File: src/rtl/cipher_ahb_pkg.sv
// Shared constants for the AHB-Lite cipher slave: register offsets, bus encodings,
// STATUS bit layout and the data-phase state type.
package cipher_ahb_pkg;

    localparam logic [3:0] OFF_MODE     = 4'h0;
    localparam logic [3:0] OFF_KEY1     = 4'h1;
    localparam logic [3:0] OFF_KEY2     = 4'h2;
    localparam logic [3:0] OFF_KEY3     = 4'h3;
    localparam logic [3:0] OFF_DATA_IN  = 4'h4;
    localparam logic [3:0] OFF_DATA_OUT = 4'h8;
    localparam logic [3:0] OFF_STATUS   = 4'h9;
    localparam logic [3:0] OFF_FLUSH    = 4'hA;

    localparam logic [1:0] HTRANS_IDLE   = 2'b00;
    localparam logic [1:0] HTRANS_BUSY   = 2'b01;
    localparam logic [1:0] HTRANS_NONSEQ = 2'b10;
    localparam logic [1:0] HTRANS_SEQ    = 2'b11;

    localparam logic HRESP_OKAY  = 1'b0;
    localparam logic HRESP_ERROR = 1'b1;

    localparam int STAT_IN_EMPTY   = 0;
    localparam int STAT_IN_FULL    = 1;
    localparam int STAT_OUT_EMPTY  = 2;
    localparam int STAT_OUT_FULL   = 3;
    localparam int STAT_IN_CNT_LSB  = 4;
    localparam int STAT_OUT_CNT_LSB = 12;
    localparam int STAT_MODE       = 20;
    localparam int STAT_BUSY       = 21;

    typedef enum logic [1:0] {
        DP_IDLE = 2'b00,
        DP_OKAY = 2'b01,
        DP_ERR1 = 2'b10,
        DP_ERR2 = 2'b11
    } dp_state_e;

endpackage

File: src/rtl/ahb_cipher_slave_sync_fifo.sv
// Synchronous FIFO with registered storage and a flush that overrides any
// push/pop in the same cycle.
module sync_fifo #(
    parameter int WIDTH = 64,
    parameter int DEPTH = 4,
    localparam int PW = $clog2(DEPTH),
    localparam int CW = PW + 1
) (
    input  logic             clk,
    input  logic             rst,
    input  logic             flush,
    input  logic             push,
    input  logic [WIDTH-1:0] push_data,
    input  logic             pop,
    output logic [WIDTH-1:0] head_data,
    output logic [CW-1:0]    count,
    output logic             empty,
    output logic             full
);

    logic [WIDTH-1:0] mem_q [DEPTH];
    logic [WIDTH-1:0] mem_d [DEPTH];
    logic [PW-1:0]    wr_ptr_q, wr_ptr_d;
    logic [PW-1:0]    rd_ptr_q, rd_ptr_d;
    logic [CW-1:0]    count_q, count_d;
    logic             do_push_s, do_pop_s;

    assign empty     = (count_q == {CW{1'b0}});
    assign full      = (count_q == CW'(DEPTH));
    assign count     = count_q;
    assign head_data = mem_q[rd_ptr_q];
    assign do_push_s = push && !full;
    assign do_pop_s  = pop && !empty;

    // Next-state for storage, pointers and occupancy
    always_comb begin
        mem_d    = mem_q;
        wr_ptr_d = wr_ptr_q;
        rd_ptr_d = rd_ptr_q;
        count_d  = count_q;
        if (flush) begin
            wr_ptr_d = {PW{1'b0}};
            rd_ptr_d = {PW{1'b0}};
            count_d  = {CW{1'b0}};
        end else begin
            if (do_push_s) begin
                mem_d[wr_ptr_q] = push_data;
                wr_ptr_d        = wr_ptr_q + PW'(1);
            end else begin
                wr_ptr_d = wr_ptr_q;
            end
            if (do_pop_s) begin
                rd_ptr_d = rd_ptr_q + PW'(1);
            end else begin
                rd_ptr_d = rd_ptr_q;
            end
            case ({do_push_s, do_pop_s})
                2'b10:   count_d = count_q + CW'(1);
                2'b01:   count_d = count_q - CW'(1);
                default: count_d = count_q;
            endcase
        end
    end

    // FIFO state registers
    always_ff @(posedge clk or posedge rst) begin
        if (rst) begin
            for (int i = 0; i < DEPTH; i++) begin
                mem_q[i] <= {WIDTH{1'b0}};
            end
            wr_ptr_q <= {PW{1'b0}};
            rd_ptr_q <= {PW{1'b0}};
            count_q  <= {CW{1'b0}};
        end else begin
            mem_q    <= mem_d;
            wr_ptr_q <= wr_ptr_d;
            rd_ptr_q <= rd_ptr_d;
            count_q  <= count_d;
        end
    end

endmodule

File: src/rtl/ahb_cipher_slave.sv
// AHB-Lite slave front end for the Triple DES core: mode/key registers,
// input/output chunk FIFOs, status, flush and a level interrupt.
module ahb_cipher_slave
    import cipher_ahb_pkg::*;
#(
    parameter int DATA_W    = 64,
    parameter int ADDR_W    = 32,
    parameter int IN_DEPTH  = 4,
    parameter int OUT_DEPTH = 4,
    parameter int IRQ_LEVEL = 1
) (
    input  logic              HCLK,
    input  logic              HRESET,
    input  logic              HSEL,
    input  logic [ADDR_W-1:0] HADDR,
    input  logic [1:0]        HTRANS,
    input  logic              HWRITE,
    input  logic [2:0]        HSIZE,
    input  logic              HREADY,
    input  logic [DATA_W-1:0] HWDATA,
    output logic [DATA_W-1:0] HRDATA,
    output logic              HREADYOUT,
    output logic              HRESP,
    output logic              mode,
    output logic [DATA_W-1:0] key1,
    output logic [DATA_W-1:0] key2,
    output logic [DATA_W-1:0] key3,
    output logic [DATA_W-1:0] core_in_data,
    output logic              core_in_valid,
    input  logic              core_in_ready,
    input  logic [DATA_W-1:0] core_out_data,
    input  logic              core_out_valid,
    output logic              core_out_ready,
    input  logic              core_busy,
    output logic              irq
);

    localparam int IN_CW  = $clog2(IN_DEPTH) + 1;
    localparam int OUT_CW = $clog2(OUT_DEPTH) + 1;

    dp_state_e         dp_state_q, dp_state_d, dp_phase_s;
    logic [3:0]        dp_addr_q, dp_addr_d;
    logic              dp_write_q, dp_write_d;
    logic              mode_q, mode_d;
    logic [DATA_W-1:0] key1_q, key1_d, key2_q, key2_d, key3_q, key3_d;

    logic              accept_s, active_s, bad_s, ok_xfer_s;
    logic              bus_push_s, bus_pop_s, flush_s;
    logic              in_pop_s, out_push_s;
    logic [DATA_W-1:0] out_head_s, status_s, rdata_s;
    logic [IN_CW-1:0]  in_count_s;
    logic [OUT_CW-1:0] out_count_s;
    logic              in_empty_s, in_full_s, out_empty_s, out_full_s;
    logic [7:0]        in_cnt8_s, out_cnt8_s;
    logic              unused_s;

    assign unused_s = ^{HSIZE, HADDR[ADDR_W-1:4], HTRANS[0]};

    assign accept_s  = HSEL && HREADY && HTRANS[1];
    assign active_s  = (dp_state_q == DP_OKAY);

    // A transfer is rejected from the state seen in its first data-phase cycle
    always_comb begin
        bad_s = 1'b0;
        if (dp_write_q) begin
            if (dp_addr_q == OFF_DATA_IN) begin
                bad_s = in_full_s;
            end else if (dp_addr_q <= OFF_KEY3) begin
                bad_s = core_busy || !in_empty_s;
            end else begin
                bad_s = 1'b0;
            end
        end else begin
            bad_s = (dp_addr_q == OFF_DATA_OUT) && out_empty_s;
        end
    end

    assign ok_xfer_s  = active_s && !bad_s;
    assign dp_phase_s = (active_s && bad_s) ? DP_ERR1 : dp_state_q;
    assign HREADYOUT  = (dp_phase_s != DP_ERR1);
    assign HRESP      = (dp_phase_s == DP_ERR1 || dp_phase_s == DP_ERR2) ? HRESP_ERROR : HRESP_OKAY;

    assign bus_push_s = ok_xfer_s && dp_write_q && (dp_addr_q == OFF_DATA_IN);
    assign bus_pop_s  = ok_xfer_s && !dp_write_q && (dp_addr_q == OFF_DATA_OUT);
    assign flush_s    = ok_xfer_s && dp_write_q && (dp_addr_q == OFF_FLUSH);

    assign core_in_valid  = !in_empty_s;
    assign core_out_ready = !out_full_s;
    assign in_pop_s       = core_in_valid && core_in_ready;
    assign out_push_s     = core_out_valid && core_out_ready;
    assign irq            = (out_count_s >= OUT_CW'(IRQ_LEVEL));

    sync_fifo #(.WIDTH(DATA_W), .DEPTH(IN_DEPTH)) u_in_fifo (
        .clk       (HCLK),
        .rst       (HRESET),
        .flush     (flush_s),
        .push      (bus_push_s),
        .push_data (HWDATA),
        .pop       (in_pop_s),
        .head_data (core_in_data),
        .count     (in_count_s),
        .empty     (in_empty_s),
        .full      (in_full_s)
    );

    sync_fifo #(.WIDTH(DATA_W), .DEPTH(OUT_DEPTH)) u_out_fifo (
        .clk       (HCLK),
        .rst       (HRESET),
        .flush     (flush_s),
        .push      (out_push_s),
        .push_data (core_out_data),
        .pop       (bus_pop_s),
        .head_data (out_head_s),
        .count     (out_count_s),
        .empty     (out_empty_s),
        .full      (out_full_s)
    );

    assign in_cnt8_s  = 8'(in_count_s);
    assign out_cnt8_s = 8'(out_count_s);

    // STATUS word assembly
    always_comb begin
        status_s = {DATA_W{1'b0}};
        status_s[STAT_IN_EMPTY]  = in_empty_s;
        status_s[STAT_IN_FULL]   = in_full_s;
        status_s[STAT_OUT_EMPTY] = out_empty_s;
        status_s[STAT_OUT_FULL]  = out_full_s;
        status_s[STAT_IN_CNT_LSB +: 8]  = in_cnt8_s;
        status_s[STAT_OUT_CNT_LSB +: 8] = out_cnt8_s;
        status_s[STAT_MODE] = mode_q;
        status_s[STAT_BUSY] = core_busy;
    end

    // Read data mux, zero outside a successful read data phase
    always_comb begin
        rdata_s = {DATA_W{1'b0}};
        if (ok_xfer_s && !dp_write_q) begin
            case (dp_addr_q)
                OFF_MODE:     rdata_s = {{(DATA_W-1){1'b0}}, mode_q};
                OFF_KEY1:     rdata_s = key1_q;
                OFF_KEY2:     rdata_s = key2_q;
                OFF_KEY3:     rdata_s = key3_q;
                OFF_DATA_OUT: rdata_s = out_head_s;
                OFF_STATUS:   rdata_s = status_s;
                default:      rdata_s = {DATA_W{1'b0}};
            endcase
        end else begin
            rdata_s = {DATA_W{1'b0}};
        end
    end

    assign HRDATA = rdata_s;

    // Configuration register updates at the closing edge of a good write
    always_comb begin
        mode_d = mode_q;
        key1_d = key1_q;
        key2_d = key2_q;
        key3_d = key3_q;
        if (ok_xfer_s && dp_write_q) begin
            case (dp_addr_q)
                OFF_MODE: mode_d = HWDATA[0];
                OFF_KEY1: key1_d = HWDATA;
                OFF_KEY2: key2_d = HWDATA;
                OFF_KEY3: key3_d = HWDATA;
                default:  mode_d = mode_q;
            endcase
        end else begin
            mode_d = mode_q;
        end
    end

    // Data-phase sequencing; an error holds the bus for one extra cycle
    always_comb begin
        dp_addr_d  = dp_addr_q;
        dp_write_d = dp_write_q;
        dp_state_d = DP_IDLE;
        if (dp_phase_s == DP_ERR1) begin
            dp_state_d = DP_ERR2;
        end else if (accept_s) begin
            dp_state_d = DP_OKAY;
            dp_addr_d  = HADDR[3:0];
            dp_write_d = HWRITE;
        end else begin
            dp_state_d = DP_IDLE;
        end
    end

    // Slave state registers
    always_ff @(posedge HCLK or posedge HRESET) begin
        if (HRESET) begin
            dp_state_q <= DP_IDLE;
            dp_addr_q  <= 4'h0;
            dp_write_q <= 1'b0;
            mode_q     <= 1'b0;
            key1_q     <= {DATA_W{1'b0}};
            key2_q     <= {DATA_W{1'b0}};
            key3_q     <= {DATA_W{1'b0}};
        end else begin
            dp_state_q <= dp_state_d;
            dp_addr_q  <= dp_addr_d;
            dp_write_q <= dp_write_d;
            mode_q     <= mode_d;
            key1_q     <= key1_d;
            key2_q     <= key2_d;
            key3_q     <= key3_d;
        end
    end

    assign mode = mode_q;
    assign key1 = key1_q;
    assign key2 = key2_q;
    assign key3 = key3_q;

endmodule
File: config.mk
export PLATFORM = ihp-sg13g2
export DESIGN_NAME = ahb_cipher_slave
export DESIGN_NICKNAME = d
export VERILOG_FILES = /design/src/rtl/cipher_ahb_pkg.sv /design/src/rtl/ahb_cipher_slave_sync_fifo.sv /design/src/rtl/ahb_cipher_slave.sv
export SDC_FILE = /design/constraint.sdc
export NUM_CORES = 1
export LEC_CHECK = 0
export BUFFER_PORTS_ARGS = -buffer_cell sg13g2_buf_4
export CAP_MARGIN = 10
export CORE_ASPECT_RATIO = 0.7
export CORE_UTILIZATION = 45
export DETAILED_ROUTE_END_ITERATION = 16
export PLACE_DENSITY = 0.64
export SLEW_MARGIN = 0
export SYNTH_ARGS = -nofsm -noshare
export SYNTH_HDL_FRONTEND = slang
export SYNTH_SLANG_ARGS = --single-unit
File: constraint.sdc
create_clock -name HCLK -period 35.9 [get_ports HCLK]
set_input_delay 3.59 -clock HCLK [delete_from_list [all_inputs] [get_ports HCLK]]
set_output_delay 3.59 -clock HCLK [all_outputs]
set_load 0.01 [all_outputs]
## Word-level counts from Yosys, hierarchy flattened

Cells that the tools add are included.

| storage, ports and cells | value |
|---|---|
| register bits after elaboration | 726 |
| latch bits | 0 |
| bits in writable memories | 0 |
| bits in read-only memories | 0 |
| input bits | 173 |
| output and inout port bits | 326 |
| logic and storage cells | 135 |
| memories | 0 |

| cells by class | value |
|---|---|
| $add $sub $neg | 8 |
| multiply operators | 0 |
| div/mod/pow operators | 0 |
| magnitude comparators | 8 |
| eq/ne operators | 17 |
| shift operators | 0 |
| multiplexer cells | 33 |
| bitwise gates (word level) | 6 |
| reductions and logical operators | 42 |

Operators with widths:

| cell | count |
|---|---|
| bitwise mux 256 bit | 2 |
| two-way mux 64 bit | 7 |
| case mux 64 bit (6 select lines) | 1 |
| binary-select mux 64 bit (select 2 bit) | 2 |
| demux 64 bit (select 2 bit) | 2 |
| two-way mux 2 bit | 10 |
| logical AND 1 bit | 18 |
| AND reduction 2 bit | 7 |
| equality test 4 bit (second input constant) | 3 |
| greater-or-equal comparator 3 bit (second input constant) | 4 |
| inverter 2 -> 3 bit | 4 |
| case mux 3 bit (2 select lines) | 2 |
| adder 2 x 1 -> 2 bit (second input constant) | 4 |
| equality test 2 bit (second input constant) | 4 |
| equality test 4 x 2 -> 1 bit (second input constant) | 2 |
| nonzero test 2 bit | 4 |
| adder 3 x 1 -> 3 bit (second input constant) | 2 |
| equality test 2 x 1 -> 1 bit (second input constant) | 3 |
| equality test 3 bit (second input constant) | 2 |
| logical NOT 1 bit | 6 |
| logical NOT 3 bit | 2 |
| less-than comparator 3 x 1 -> 1 bit (second input constant) | 2 |
| two-way mux 3 bit | 2 |
| nonzero test 3 bit | 2 |
| 10 further kinds | 17 |

## Depth between registers and ports, before layout

Gate-level depths: netlist of run 1.

| depth | value |
|---|---|
| depth after elaboration | 14 |
| depth in mapped cells | 10 |
| depth with buffers taken out | 5 |

## Modules after synthesis

From an unflattened synthesis of run 1, not the netlist that was laid out.

| second synthesis, totals | value |
|---|---|
| cell total of the unflattened synthesis | 2,071 |
| area total of the unflattened synthesis | 60,262.7 um2 |

By module, submodules not included:

| module | times used | cells an instance | area each (um2) | sequential area each (um2) |
|---|---|---|---|---|
| sync_fifo | 2 | 677 | 21,428.1 | 12,884.1 |
| ahb_cipher_slave | 1 | 717 | 17,406.6 | 9,797.8 |

## Least setup slack after synthesis of run 1

Ideal clock, no wire load.

| timing | value |
|---|---|
| path type | input port to output port |
| start | input core_busy |
| end | output HRDATA[0] |
| data arrival time | 4,415 ps |
| data required time | 32,310 ps |
| setup slack | 27,895 ps |
| cell stages on the path | 8 |
| path buffers | 3 |
| cells stage by stage | or4_1 -> nand3_1 -> o21ai_1 -> buf_4 -> or4_1 -> buf_8 -> buf_4 -> nor2_1 |

| between the ends | value |
|---|---|
| cells in the longest elaborated chain, start to end | 8 |

RTL lines:

| what | RTL line | text |
|---|---|---|
| from (decl) | ahb_cipher_slave.sv:34 | `input logic core_busy,` |
| logical OR 1 bit | ahb_cipher_slave.sv:69 | `bad_s = core_busy \|\| !in_empty_s;` |
| two-way mux 1 bit | ahb_cipher_slave.sv:68 | `end else if (dp_addr_q <= OFF_KEY3) begin` |
| two-way mux 1 bit | ahb_cipher_slave.sv:66 | `if (dp_addr_q == OFF_DATA_IN) begin` |
| two-way mux 1 bit | ahb_cipher_slave.sv:65 | `if (dp_write_q) begin` |
| logical NOT 1 bit | ahb_cipher_slave.sv:78 | `assign ok_xfer_s = active_s && !bad_s;` |
| logical AND 1 bit | ahb_cipher_slave.sv:78 |  |
| logical AND 1 bit | ahb_cipher_slave.sv:138 | `if (ok_xfer_s && !dp_write_q) begin` |
| two-way mux 64 bit | ahb_cipher_slave.sv:138 |  |
| to (decl) | ahb_cipher_slave.sv:21 | `output logic [DATA_W-1:0] HRDATA,` |

Every way passes these cells.

## Worst setup path in the final report of run 1

| timing | value |
|---|---|
| start | input core_busy |
| end | output HRDATA[48] |

The elaborated chain is that of the path after synthesis.

==> flow_summary.json, run 1 <==
{
  "n_antenna_cell": 0,
  "min_period_over_period": 0.252,
  "cp-end-kind": "primary output",
  "min_to": "u_in_fifo.mem_q[84]$_DFFE_PP0P_",
  "initial_core_util": 0.457,
  "cpPeakStageDelay_ns": 0.47,
  "final_max_slew_viol_count": 0,
  "yosys.area.top_type_share": 0.574,
  "whs_path_depth": 1,
  "maxCapViolCount": 0,
  "clk_latency_ns": 0.36,
  "p_per_area_mw_per_mm2": 44.1,
  "path_clk_slew_ns": 0.02,
  "multi_input_area_mm2": 0.0224,
  "postRouteAntennaNets": 0,
  "ir_drop_mv": 0.753,
  "coreArea_mm2": 0.136,
  "vias_per_cell": 7.13,
  "cts_tree": "done",
  "syn_area_mm2": 0.0619,
  "hp-class": "flop to flop",
  "overflow": 0,
  "fin_ws_ns": 26.84,
  "finalSetupViolCount": 0,
  "first_global_vias": 23400,
  "grt_pass1_wl_mm": 204,
  "dp_slack_ns": 26.80,
  "path_delay_family": "buffers and inverters",
  "nFillCells": 6722,
  "drcViolationCount": 0,
  "ys_warn_count": 1,
  "worst-r2r-cell-count": 8,
  "p_leak_uw": 4.59,
  "fin_worst_skew_ns": 0.0152,
  "io_pins": 499,
  "nets": 3137,
  "synth_flop_cell": "dfrbpq_1",
  "r2r-end": "key3[43]$_DFFE_PP0P_",
  "critPathSlowestCell": "or4_1",
  "cts-root-buf": "buf_16",
  "htreeDepth": 4,
  "synthDistinctLibCells": 34,
  "slew_headroom": 0.561,
  "reg2reg_from": "dp_state_q[0]$_DFF_PP0_",
  "synth_nets": 2486,
  "min_period_ns": 9.06,
  "chipWidth_um": 478,
  "port-buffer-count": 466,
  "rsz0062_at_grt": "no",
  "synthCells": 2313,
  "clock-sinks": 726,
  "critPathLaunchType": "input port",
  "dieArea_mm2": 0.165,
  "dp_hpwl_mm": 112,
  "path_buf_inv": 6,
  "drive_gt1_frac": 0.197,
  "violations": "fanout limit",
  "syn_avg_cell_area_um2": 26.8,
  "dr.pass1.iters": 4,
  "cpMostUsedCell": "buf_1",
  "tns_ns": 0,
  "gp_congestion": 0.552,
  "area_growth_pct": 17.2,
  "worstPathRequired_ns": 32.31,
  "status": "complete, but fails checks",
  "drv_fanout": 1,
  "cp_cell_sequence": "buf_4 > or4_1 > nand3_1 > o21ai_1 > or4_1 > buf_1 > buf_1 > buf_1 > buf_1 > nor2_1 > buf_4",
  "synth_top_area_cell": "dfrbpq_1",
  "rows": 81,
  "worstMarginPinSlew_ns": 1.10,
  "numCtsBuffers": 108,
  "worst-path-max-fanout": 8,
  "taps": 0,
  "arrival_ns": 5.47,
  "hold_start": "u_in_fifo.mem_q[84]$_DFFE_PP0P_",
  "fmax_mhz": 110,
  "via_count": 21200,
  "antenna_found_initial": 0,
  "clockBufferDepth": 3,
  "drt_iter0_drc": 1073,
  "wirelength_mm": 142,
  "final_hold_viol_count": 0,
  "synth_most_common_cell": "mux2_1",
  "cts_setup_buffers": 0,
  "grt.total_usage": 0.109,
  "seq_area_frac_synth": 0.574,
  "netlist_top_cells_count": "mux2_1, dfrbpq_1, buf_1",
  "routedWlPerCell_um": 47.7,
  "r2r_slack_ns": 32.74,
  "fp.dieH_um": 345,
  "path_class": "input port to primary output",
  "synthTopCellsByArea": "dfrbpq_1, mux2_1, mux4_1, a22oi_1, buf_8",
  "grt_max_degree": 17,
  "seq_area_mm2": 0.0356,
  "synth-seq-cells": 726,
  "holdBufCountCts": 0,
  "cts_resized": 0
}
==> cell type report <==
cell class / count / share of cell area
clock buffers: 113 / 0.0706
flip-flops and latches: 726 / 0.490
clock inverters: 1 / 0.000100
repair buffers: 795 / 0.126
inverters: 72 / 0.00540
multi-input cells: 1261 / 0.308
==> per-layer routing <==
layer | global-route usage | routed length (µm) | vias to the layer above
Metal4 | 0.000689 | 1790 | 0
Metal1 | - | - | 10400
Metal2 | 0.275 | 77500 | 10500
Metal5 | 0 | 0 | -
Metal3 | 0.171 | 62300 | 272
==> power by group <==
group	switching [µW]	internal, µW
Sequential	141	1500
Clock	239	457
Combinational	368	489
==> registers in the layout, indices dropped and copies added, names as in the netlist, 2 cells and up <==
name and flops:
dp_state_q 2, u_out_fifo.rd_ptr_q 2, key2 64, u_out_fifo.count 3, u_in_fifo.count 3, u_out_fifo.mem_q 256
u_in_fifo.rd_ptr_q 2, u_in_fifo.wr_ptr_q 2, key1 64, u_in_fifo.mem_q 256, u_out_fifo.wr_ptr_q 2, key3 64
dp_addr_q 4
==> kinds of logic after synthesis <==
group | count (synthesis) | share of synthesized area
buffers and inverters | 326 | 0.0649
muxes | 889 | 0.302
AOI/OAI and AO/OA | 167 | 0.0291
DFF | 726 | 0.574
and+or+nand+nor | 195 | 0.0275
xor gates and xnor gates | 10 | 0.00234
==> worst reg2reg max path: cells and delay by family, from the launching register on <==
kind          cells  stage delay, ns
flops             1            0.18
buf+inv           4            1.31
mux               1            0.22
simple gates      3            1.33
==> placed cells by master (no fill, tap or decap), types with 6 or more instances in the layout <==
cell type  Yosys  routed
inv_1         72      72
buf_4         34     466
and2_1         6       6
o21ai_1       17      17
nor4_1         6       6
dfrbpq_1     726     726
a22oi_1      123     123
a21oi_1       14      14
nor2_1        97      97
mux4_1       129     129
buf_1        134     329
mux2_1       760     760
nand2_1        8       8
nand3_1       18      18
nand2b_1       8       8
a221oi_1      12      12
buf_16        20     113
or2_1          9       9
nor3_1         7       7
nor2b_1       14      14
==> how the worst max path moves through the flow <==
stage,from,end,slack (ns),cells after the start
3_3_place_gp,core_busy,HRDATA[49],26.85,11
3_5_place_dp,core_busy,HRDATA[48],26.80,11
5_1_grt,core_busy,HRDATA[44],26.65,11
6_report,core_busy,HRDATA[48],26.84,11
2_1_floorplan,HRESET,dp_addr_q[0]$_DFFE_PP0P_,19.93,1
4_1_cts,core_busy,HRDATA[48],26.80,11
==> through the flow <==
stage / area (µm²) / total power (µW) / std cells / util / hold WS (ns)
after floorplan: 61900 / 2190 / 2313 / - / 0.299
after global placement: 67500 / 2500 / 2854 / 0.497 / 0.308
after CTS: 72600 / 3210 / 2968 / 0.535 / 0.317
final: 72600 / 3200 / 2968 / 0.535 / 0.314
after global routing: 72600 / 3310 / 2968 / 0.535 / 0.322
after detailed placement: 67500 / 2510 / 2854 / 0.497 / 0.309
Power figures use the tool's default switching activity.
==> run 2, diff against run 1 <==
PLACE_DENSITY = 0.66   (was 0.64)
clock period = 7.9 ns   (was 35.9 ns; I/O delays follow)
==> run 2 against run 1 <==
Effect of this change: the run still ends with fanout limit unresolved; critical path depth decreased by 1; sequential cell count unchanged; highest routed layer is now Metal5; clock power rose to 4.5 times the previous value; critical path type is now flop to primary output.
==> flow_summary.json, run 2 (synthesis results as in run 1) <==
{
  "wirelength_mm": 142,
  "chipWidth_um": 478,
  "rsz0062_at_grt": "no",
  "grt_max_degree": 17,
  "initial_core_util": 0.457,
  "layout_commonest_cell": "mux2_1",
  "drt_iter0_drc": 1211,
  "status": "complete, but fails checks",
  "whs_path_depth": 1,
  "r2r-end": "key3[59]$_DFFE_PP0P_",
  "htreeDepth": 4,
  "worst-path-max-fanout": 8,
  "min_to": "u_out_fifo.mem_q[237]$_DFFE_PP0P_",
  "rows": 81,
  "nets": 3135,
  "fin_util": 0.535,
  "violations": "fanout limit",
  "clock-sinks": 726,
  "use_metal3": 0.172,
  "fin_ws_ns": 3.86,
  "area_growth_pct": 17.2,
  "path_clk_slew_ns": 0.03,
  "drcViolationCount": 0,
  "maxCapViolCount": 0,
  "grt_pass1_wl_mm": 206,
  "holdBufCountCts": 0,
  "worstMarginPinSlew_ns": 1.31,
  "min_period_ns": 4.04,
  "slew_headroom": 0.476,
  "whs_ns": 0.315,
  "tns_ns": 0,
  "critPathLaunchType": "flop",
  "io_pins": 499,
  "overflow": 0,
  "hp-class": "flop to flop",
  "worst-r2r-cell-count": 8,
  "cpMostUsedCell": "buf_1",
  "grt.busiest_layer": "Metal2",
  "cp-end-kind": "primary output",
  "vias_per_cell": 7.24,
  "min_period_over_period": 0.512,
  "antenna_found_initial": 0,
  "grt_util_metal2": 0.273,
  "dr.pass1.iters": 4,
  "p_leak_uw": 4.61,
  "finalSetupViolCount": 0,
  "clk_latency_ns": 0.37,
  "drv_fanout": 1,
  "cts_setup_buffers": 0,
  "cts-root-buf": "buf_16",
  "ir_drop_mv": 3.22,
  "cts_resized": 0,
  "critPathSlowestCell": "nor2b_1",
  "final_hold_viol_count": 0,
  "port-buffer-count": 466,
  "gp_congestion": 0.561,
  "worstPathRequired_ns": 7.11,
  "dp_slack_ns": 4.14,
  "dieArea_mm2": 0.165,
  "final_cell_mix": "mux2_1, dfrbpq_1, buf_4, buf_1, mux4_1",
  "r2r_slack_ns": 4.57,
  "cp_cell_sequence": "buf_1 > nor2b_1 > buf_1 > buf_1 > buf_1 > a22oi_1 > inv_1 > a22oi_1 > nor2_1 > buf_4",
  "grt.total_usage": 0.110,
  "clockBufferDepth": 3,
  "reg2reg_from": "dp_addr_q[1]$_DFFE_PP0P_",
  "fmax_mhz": 247,
  "coreArea_mm2": 0.136,
  "taps": 0,
  "cpPeakStageDelay_ns": 0.80,
  "final_area_mm2": 0.0726,
  "postRouteAntennaNets": 0,
  "reg_top3": "u_in_fifo.mem_q (256), u_out_fifo.mem_q (256)",
  "metal4_usage": 0.00411,
  "dpl-instance-area_mm2": 0.0675,
  "dp_hpwl_mm": 111,
  "cts_tree": "done",
  "numCtsBuffers": 108,
  "fin_worst_skew_ns": 0.0268,
  "path_class": "flop to primary output",
  "first_global_vias": 23800,
  "via_count": 21500,
  "hold_start": "u_out_fifo.mem_q[237]$_DFFE_PP0P_",
  "drive_gt1_frac": 0.198,
  "final_max_slew_viol_count": 0,
  "routedWlPerCell_um": 47.8,
  "arrival_ns": 3.25,
  "p_per_area_mw_per_mm2": 200,
  "fp.dieH_um": 345
}
run 2: changes by cell type in the layout (fill, tap and decap cells not counted):
cell and delta:
buf_1 -2, inv_2 +1, inv_1 -1, antennanp +1
run 2: final cells by class:
cell class	count	area (µm²)
fill	6650	63100
sequential	726	35600
multi-input combinational	1261	22400
timing repair buffer	793	9140
clock buffer	113	5130
inverter	72	394
clock inverter	1	7.26
antenna	1	5.44
run 2: where the power goes:
part	internal [µW]	total (µW)	switching [µW]
Clock	2080	3180	1100
Combinational	2220	3860	1630
Sequential	6830	7490	664
run 2: worst max-delay path by stage:
stage                                   startpoint                       end  slack, ns  depth (start not counted)
final                     dp_addr_q[1]$_DFFE_PP0P_                HRDATA[47]       3.86                         10
after global routing      dp_addr_q[1]$_DFFE_PP0P_                HRDATA[49]       3.47                         10
after CTS                 dp_addr_q[1]$_DFFE_PP0P_                HRDATA[42]       3.71                          9
after global placement    dp_addr_q[1]$_DFFE_PP0P_                HRDATA[42]       4.17                          9
after floorplan                             HRESET  dp_addr_q[0]$_DFFE_PP0P_       0.79                          1
after detailed placement  dp_addr_q[1]$_DFFE_PP0P_                HRDATA[42]       4.14                          9
run 2: per-layer routing:
| metal | up-vias | routed length, µm |
|---|---|---|
| Metal1 | 10400 | - |
| Metal3 | 395 | 61600 |
| Metal4 | 6 | 3410 |
| Metal5 | - | 134 |
| Metal2 | 10700 | 76800 |
run 2: per-stage QoR:
stage	total power, µW	instances
after floorplan	9810	2313
after global placement	11300	2852
after detailed placement	11400	2852
after CTS	14600	2966
after global routing	15100	2966
final	14500	2967
run 2: worst max-delay path, delay by kind of cell, from the launching register on:
kind	cells	cell delay, ns
compound gates	2	0.19
buf+inv	6	1.40
flops	1	0.38
simple gates	2	0.90
==> run 3, diff against run 2 <==
ABC_AREA = 1   (was not set)
PLACE_DENSITY = 0.64   (was 0.66)
clock period = 4 ns   (was 7.9 ns; I/O delays follow)
==> run 3 against run 2 <==
Effect of this change: the run still ends with fanout limit unresolved; synthesized area fell by 0.39%; wire length rose by 6.5%; clock skew fell by 0.015 ns; register-to-register slack got worse by 3.3 ns; clock power rose by 97%; non-clock buffer count rose by 170; hold slack got worse by 0.093 ns; via count rose by 32%; global-route usage rose by 0.65 points; sequential share of layout area fell by 0.19 points; utilization rose by 0.32 points; critical path type unchanged.
==> flow_summary.json, run 3 <==
{
  "status": "complete, but fails checks",
  "violations": "fanout limit",
  "routedWlPerCell_um": 34.6,
  "seq_area_frac_synth": 0.577,
  "min_to": "u_out_fifo.mem_q[3]$_DFFE_PP0P_",
  "clockBufferDepth": 3,
  "fmax_mhz": 337,
  "layout_commonest_cell": "nand2_1",
  "n_antenna_cell": 0,
  "worstMarginPinSlew_ns": 0.757,
  "fp.dieH_um": 345,
  "drv_fanout": 1,
  "path_clk_slew_ns": 0.02,
  "grt_max_degree": 17,
  "io_pins": 499,
  "vias_per_cell": 6.46,
  "cpPeakStageDelay_ns": 0.33,
  "drive_gt1_frac": 0.155,
  "dp_hpwl_mm": 120,
  "p_leak_uw": 4.42,
  "final_hold_viol_count": 0,
  "synth_most_common_cell": "nand2_1",
  "coreArea_mm2": 0.135,
  "grt_pass1_wl_mm": 222,
  "worstPathRequired_ns": 3.60,
  "final_max_slew_viol_count": 0,
  "final_cell_mix": "nand2_1, dfrbpq_1, o21ai_1, buf_1, buf_4",
  "htreeDepth": 4,
  "whs_path_depth": 3,
  "synth_nets": 3751,
  "tns_ns": 0,
  "numCtsBuffers": 108,
  "chipWidth_um": 478,
  "min_period_over_period": 0.742,
  "slew_headroom": 0.698,
  "taps": 0,
  "synthTopCellsByArea": "dfrbpq_1, o21ai_1, nand2_1, a22oi_1, a21oi_1",
  "postRouteAntennaNets": 0,
  "cts_tree": "done",
  "reg_top3": "u_in_fifo.mem_q (256), u_out_fifo.mem_q (256)",
  "synth_flop_cell": "dfrbpq_1",
  "synthDistinctLibCells": 31,
  "netlist_top_cells_count": "nand2_1, dfrbpq_1, o21ai_1",
  "arrival_ns": 2.57,
  "antenna_found_initial": 0,
  "cp-end-kind": "primary output",
  "reg2reg_from": "dp_addr_q[3]$_DFFE_PP0P_",
  "critPathSlowestCell": "nor2_1",
  "holdBufCountCts": 0,
  "r2r-end": "key1[28]$_DFFE_PP0P_",
  "clock-sinks": 726,
  "yosys.area.top_type_share": 0.577,
  "whs_ns": 0.222,
  "syn_avg_cell_area_um2": 17.2,
  "drt_iter0_drc": 1492,
  "maxCapViolCount": 0,
  "ir_drop_mv": 7.91,
  "fin_ws_ns": 1.03,
  "dr.pass1.iters": 5,
  "cpMostUsedCell": "buf_1",
  "nets": 4545,
  "hold_start": "core_out_data[3]",
  "gp_congestion": 0.550,
  "synth_top_area_cell": "dfrbpq_1",
  "p_per_area_mw_per_mm2": 352,
  "cp_cell_sequence": "inv_1 > nor2_1 > buf_1 > buf_1 > buf_1 > buf_1 > a22oi_1 > a21oi_1 > nor4_1 > nor2_1 > buf_4",
  "synth-seq-cells": 726,
  "clk_latency_ns": 0.35,
  "area_growth_pct": 18.1,
  "hp-class": "input port to flop",
  "fin_worst_skew_ns": 0.0120,
  "first_global_vias": 29200,
  "wirelength_mm": 151,
  "cts-root-buf": "buf_16",
  "critPathLaunchType": "flop",
  "rsz0062_at_grt": "no",
  "worst-r2r-cell-count": 10,
  "overflow": 0,
  "drcViolationCount": 0,
  "r2r_slack_ns": 1.23,
  "dieArea_mm2": 0.165,
  "grt.total_usage": 0.116,
  "synthCells": 3578,
  "port-buffer-count": 466,
  "rows": 81,
  "dp_slack_ns": 1.18,
  "initial_core_util": 0.456,
  "via_count": 28300,
  "path_class": "flop to primary output",
  "finalSetupViolCount": 0,
  "cts_setup_buffers": 0,
  "syn_area_mm2": 0.0617,
  "worst-path-max-fanout": 8,
  "min_period_ns": 2.97,
  "cts_resized": 0,
  "ys_warn_count": 1
}
==> run 3: cell types whose count changed after synthesis, sizes merged, moves of 129 or more <==
| cell | before | now |
|---|---|---|
| nand2 | 8 | 843 |
| mux2 | 760 | 1 |
| o21ai | 17 | 669 |
| a21oi | 14 | 252 |
| nor2b | 14 | 162 |
| inv | 72 | 201 |
| mux4 | 129 | 0 |
==> run 3: cells by family (layout without fill, tap and decap cells) <==
family | after synthesis | count (layout) | share of synthesized area
AND/OR/NAND/NOR | 1250 | 1250 | 0.159
AO/OA/AOI/OAI | 1119 | 1119 | 0.174
multiplexers | 1 | 1 | 0.000294
buffers and inverters | 480 | 1278 | 0.0888
XOR/XNOR | 2 | 2 | 0.000471
flip-flops | 726 | 726 | 0.577
==> run 3: worst max-delay path by stage <==
| stage | from | to | slack, ns | depth (start not counted) |
|---|---|---|---|---|
| 6_report | u_out_fifo.rd_ptr_q[1]$_DFFE_PP0P_ | HRDATA[33] | 1.03 | 11 |
| 5_1_grt | u_out_fifo.rd_ptr_q[1]$_DFFE_PP0P_ | HRDATA[33] | 0.82 | 11 |
| 4_1_cts | u_out_fifo.rd_ptr_q[1]$_DFFE_PP0P_ | HRDATA[33] | 0.98 | 11 |
| 3_5_place_dp | dp_addr_q[3]$_DFFE_PP0P_ | key1[31]$_DFFE_PP0P_ | 1.18 | 10 |
| 3_3_place_gp | dp_addr_q[3]$_DFFE_PP0P_ | key1[31]$_DFFE_PP0P_ | 1.23 | 10 |
| 2_1_floorplan | HRESET | dp_addr_q[0]$_DFFE_PP0P_ | 0.30 | 1 |
==> run 3: per-stage QoR <==
step                       util  instances  area, µm²  total power [µW]
after floorplan               -       3578      61700             17200
after global placement    0.500       4262      67700             19400
after detailed placement  0.500       4262      67700             19500
after CTS                 0.538       4376      72900             25700
after global routing      0.538       4376      72900             26700
final                     0.538       4376      72900             25700
==> run 3: area by class of cell <==
class | count | area, µm²
inverter | 201 | 1120
fill | 7355 | 62500
sequential | 726 | 35600
timing repair buffer | 963 | 10400
multi-input combinational | 2372 | 20700
clock inverter | 1 | 7.26
clock buffer | 113 | 5130
==> run 3: worst max-delay path, delay by kind of cell, from the launching register on <==
kind / cells / cell delay [ns]
buffers and inverters: 6 / 1.17
AOI/OAI and AO/OA: 2 / 0.35
and+or+nand+nor: 3 / 0.51
DFF: 1 / 0.20
==> run 3: power by group <==
group / internal [µW] / total, µW / switching [µW]
sequential: 12800 / 13800 / 937
clock: 4100 / 6280 / 2180
combinational: 2430 / 5620 / 3190
==> run 3: routing by layer <==
layer / wire, µm / track usage
Metal2: 75800 / 0.271
Metal3: 71700 / 0.200
Metal4: 3720 / 0.000385
Metal5: 39 / 0
